## src/rtl/mem_arbiter.sv

```systemverilog
// Arbitrates the fetch and MEM-stage ports onto one single-ported RAM.
// Generates the one-cycle ihit/dhit handshakes. Data wins ties unless it also won the previous grant.
module mem_arbiter #(
    parameter int ADDR_W = 32,
    parameter int DATA_W = 32
) (
    input  logic              CLK,
    input  logic              RST,
    input  logic              iREN,
    input  logic [ADDR_W-1:0] iaddr,
    output logic [DATA_W-1:0] iload,
    output logic              ihit,
    input  logic              dREN,
    input  logic              dWEN,
    input  logic [ADDR_W-1:0] daddr,
    input  logic [DATA_W-1:0] dstore,
    output logic [DATA_W-1:0] dload,
    output logic              dhit,
    output logic              ram_ren,
    output logic              ram_wen,
    output logic [ADDR_W-1:0] ram_addr,
    output logic [DATA_W-1:0] ram_store,
    input  logic [DATA_W-1:0] ram_load,
    input  logic              ram_ready
);

    typedef enum logic [2:0] {IDLE, IACC, DACC, IRESP, DRESP} state_t;

    localparam logic [ADDR_W-1:0] WORD_MASK = ~ADDR_W'(3);

    state_t            state, next_state;
    logic              last_d;
    logic              wen_q;
    logic [ADDR_W-1:0] iaddr_q, daddr_q;
    logic [DATA_W-1:0] dstore_q;
    logic              grant_d;

    // A data request loses to a pending fetch only right after its own grant.
    assign grant_d = (dREN | dWEN) & (~iREN | ~last_d);

    always_ff @(posedge CLK or posedge RST) begin
        if (RST) begin
            state <= IDLE;
        end else begin
            state <= next_state;
        end
    end

    always_comb begin
        next_state = state;
        case (state)
            IDLE: begin
                if (grant_d) begin
                    next_state = DACC;
                end else if (iREN) begin
                    next_state = IACC;
                end
            end
            DACC: begin
                if (ram_ready) next_state = DRESP;
            end
            IACC: begin
                // A dropped iREN still lets the RAM access finish; only the response is suppressed.
                if (ram_ready) next_state = iREN ? IRESP : IDLE;
            end
            IRESP:   next_state = IDLE;
            DRESP:   next_state = IDLE;
            default: next_state = IDLE;
        endcase
    end

    always_ff @(posedge CLK or posedge RST) begin
        if (RST) begin
            last_d   <= 1'b0;
            wen_q    <= 1'b0;
            iaddr_q  <= '0;
            daddr_q  <= '0;
            dstore_q <= '0;
            iload    <= '0;
            dload    <= '0;
        end else begin
            if (state == IDLE) begin
                if (grant_d) begin
                    daddr_q  <= daddr & WORD_MASK;
                    dstore_q <= dstore;
                    wen_q    <= dWEN;
                    last_d   <= 1'b1;
                end else if (iREN) begin
                    iaddr_q <= iaddr & WORD_MASK;
                    last_d  <= 1'b0;
                end
            end
            if (state == DACC && ram_ready && !wen_q) begin
                dload <= ram_load;
            end
            if (state == IACC && ram_ready && iREN) begin
                iload <= ram_load;
            end
        end
    end

    always_comb begin
        ram_ren   = 1'b0;
        ram_wen   = 1'b0;
        ram_addr  = '0;
        ram_store = '0;
        ihit      = 1'b0;
        dhit      = 1'b0;
        case (state)
            IACC: begin
                ram_ren  = 1'b1;
                ram_addr = iaddr_q;
            end
            DACC: begin
                ram_wen   = wen_q;
                ram_ren   = ~wen_q;
                ram_addr  = daddr_q;
                ram_store = dstore_q;
            end
            IRESP:   ihit = 1'b1;
            DRESP:   dhit = 1'b1;
            default: ;
        endcase
    end

endmodule

```

## config.mk

```make
export PLATFORM = ihp-sg13g2
export DESIGN_NAME = mem_arbiter
export DESIGN_NICKNAME = d
export VERILOG_FILES = /design/src/rtl/mem_arbiter.sv
export SDC_FILE = /design/constraint.sdc
export NUM_CORES = 1
export LEC_CHECK = 0
export ABC_AREA = 1
export BUFFER_PORTS_ARGS = -buffer_cell sg13g2_buf_2
export CORE_MARGIN = 20
export CORE_UTILIZATION = 45
export CTS_BUF_LIST = sg13g2_buf_8
export DETAILED_ROUTE_END_ITERATION = 7
export PLACE_DENSITY = 0.74
export RECOVER_POWER = 50
export SYNTH_ARGS = -nofsm -noshare
export SYNTH_HDL_FRONTEND = slang
export SYNTH_SLANG_ARGS = --single-unit
```

## constraint.sdc

```tcl
create_clock -name CLK -period 8 [get_ports CLK]
set_clock_uncertainty 0.05 [all_clocks]
set_input_delay 1.6 -clock CLK [delete_from_list [all_inputs] [get_ports CLK]]
set_output_delay 1.6 -clock CLK [all_outputs]
set_load 0.03 [all_outputs]
```

==> results.md <==
- # Taps: 0
- Initial Util: 0.4664
- Worst-Margin Slew: 355.1 ps
- Failing checks: fanout limit
- Crit path to: ram_addr[4]
- Max cap viols: 0
- Reg clk slew, reported paths: 20 ps
- Crit path kind: flip-flop to output port
- YS warnings: 1
- Synth Instances: 783
- Max VDD drop: 3130 uV
- CP cell instances: nor2_1 > nand2_1 > buf_1 > buf_1 > buf_1 > buf_1 > o21ai_1 > buf_2
- CP Launch Type: flip-flop
- Vias per cell: 5.231
- Setup Fix Bufs, Post-CTS: 0
- Routed Antenna Nets: 0
- R2R depth: 11
- Vias: 5921
- Post-Syn Area per Cell: 16.27 um2
- Row cnt: 43
- Min Tclk post-route: 3353 ps
- Clock tree buffer depth: 3
- WP data required: 6350 ps
- Pwr Total: 0.003341 W
- CTS tree: done
- Post-synth cell types: 17
- Wire length on Metal2: 15170 um
- Antenna cells: 0
- Chip width: 208.2 um
- Port Buffers: 259
- Core ar.: 27310 um2
- RSZ-0062 raised after global routing: no
- Setup crit end kind: output port
- Final Wtd Congestion: 0.5568
- Area Growth Syn to Fin: 27.34%
- I/O pin cnt: 266
- Post-CTS Hold Buffers: 0
- Clock Latency Late Sink: 300 ps
- Finished Core Util: 0.5940
- Clock Sinks: 161
- Most used cell, CP: buf_1
- Vias in the first global route: 6304
- Final nets: 1267
- First-pass GRT wire length: 41760 um
- Post-CTS sizing: 0
- Pwr Density: 206.0 nW/um2
- Rel. slew slack: 0.8584
- P_leak: 788.3 nW
- Slew Limit Fails: 0
- DP HPWL: 22790 um
- Max-fanout violation count: 1
- Fin. Hold Viols: 0
- Number of synthesized register bits: 161
- Wire per inst: 24.64 um
- Critical R2R Launch: state[2]
- Mapped cell area: 12740 um2
- Hold crit path type: flip-flop to flip-flop
- Drt pass-1 iters: 4
- Total congestion overflow: 0
- Worst Setup SP: state[2]
- Crit-path max FO: 7
- Root Driver: buf_8
- Largest net degree at the start of global routing: 17
- Slowest CP cell: dfrbpq_1
- Die area: 43360 um2
- Crit-path max cell delay: 210 ps
- Achievable Freq: 298.2 MHz
- Flop2flop setup slack: 5890 ps
- WL final: 27890 um
- GR Util All Layers: 0.08495
- Fin Hold WS: 233.7 ps
- DRT iter0 DRCs: 224
- Status: complete, but fails checks
- Highest routed layer: Metal4
- Metal4 wire len: 341 um
- Final period util: 0.4191
- Setup TNS: 0 ps
- Share of cells above drive strength 1: 0.2138
- Sequential area share after synthesis: 0.6192
- Final setup fails: 0
- Height of the chip: 208.2 um
- Post-route DRC: 0
- Arrival time at the worst endpoint: 1700 ps
- Initial antenna violation count: 0
- Metal3 Routed Length: 12380 um
- CTS buffer count: 49
- FF-to-FF End: dstore_q[26]
- H-Tree Depth: 5
-- metrics by stage --
stage          setup slack, ps  instances  cell area (um2)
3_5_place_dp              4459       1082            15180
2_1_floorplan             3402        784            12740
6_report                  4647       1132            16220
3_3_place_gp              4509       1082            15180
5_1_grt                   4447       1132            16220
4_1_cts                   4611       1132            16340
-- metal layers --
| metal | global-route usage | vias to the layer above |
|---|---|---|
| Metal1 | - | 3246 |
| Metal2 | 0.2074 | 2617 |
| Metal3 | 0.1389 | 58 |
| Metal4 | 0.0007235 | 0 |
| Metal5 | 0 | - |
-- cell type report --
class | count | area, um2
multi-input cells | 439 | 3567
fillers | 1516 | 11090
clock buffers | 49 | 1156
flip-flops and latches | 161 | 7887
clock inverters | 1 | 5.443
tie cells | 2 | 14.52
inverters | 134 | 729.4
repair buffers | 346 | 2859
-- placed cells by master (no fill, tap or decap), types with 2 or more instances in the layout --
| cell | synthesis | routed |
|---|---|---|
| nand3_1 | 5 | 5 |
| nand2_1 | 202 | 202 |
| tielo | 1 | 2 |
| buf_1 | 11 | 154 |
| nor2_1 | 36 | 36 |
| dfrbpq_1 | 161 | 161 |
| buf_2 | 25 | 192 |
| buf_8 | 7 | 49 |
| o21ai_1 | 189 | 189 |
| nor3_1 | 3 | 3 |
| inv_1 | 133 | 135 |
-- logic make-up (layout without fill, tap and decap cells) --
logic type / Yosys count / count (layout) / synth area share
mux: 1 / 1 / 0.001425
other cells: 1 / 2 / 0.0005698
simple gates: 249 / 249 / 0.1440
buf+inv: 182 / 530 / 0.1001
compound gates: 189 / 189 / 0.1346
flops: 161 / 161 / 0.6192
-- power by group --
part | switching (W) | total, W | internal (W)
Sequential | 0.0000929 | 0.00171 | 0.00161
Clock | 0.000230 | 0.000678 | 0.000448
Combinational | 0.000664 | 0.000958 | 0.000293
-- worst min-delay path by stage --
stage                     start  cells after the start     endpoint
global placement       dload[7]                      2     dload[7]
detailed placement    dload[12]                      2    dload[12]
CTS                    iload[1]                      2     iload[1]
finish                dload[25]                      2    dload[25]
floorplan           iaddr_q[10]                      2  iaddr_q[10]
global route          dload[25]                      2    dload[25]
-- worst max-delay path: cells and delay by family, from the launching register on --
family / cells / cell delay, ps
buffers and inverters: 5 / 800
and+or+nand+nor: 2 / 270
DFF: 1 / 210
AOI/OAI and AO/OA: 1 / 110
-- registers in the layout (all words and copies together), names as in the netlist --
name,flops
dload,32
dstore_q,32
iload,32
daddr_q,30
iaddr_q,30
state,3
last_d,1
wen_q,1
-- synthesized netlist by cell type --
cell | number | area [um2]
inv_2 | 1 | 7.258
o21ai_1 | 189 | 1715
nor2_1 | 36 | 261.3
dfrbpq_1 | 161 | 7887
nand2_1 | 202 | 1466
buf_1 | 11 | 79.83
buf_2 | 25 | 226.8
buf_8 | 7 | 165.1
nand3_1 | 5 | 45.36
nand2b_1 | 1 | 9.072
nor3_2 | 1 | 16.33
tielo | 1 | 7.258
nor2b_1 | 1 | 9.072
inv_1 | 133 | 723.9
mux2_1 | 1 | 18.14
nor3_1 | 3 | 27.22
buf_4 | 5 | 72.58
Note: power is estimated with default switching activity, not from simulation.
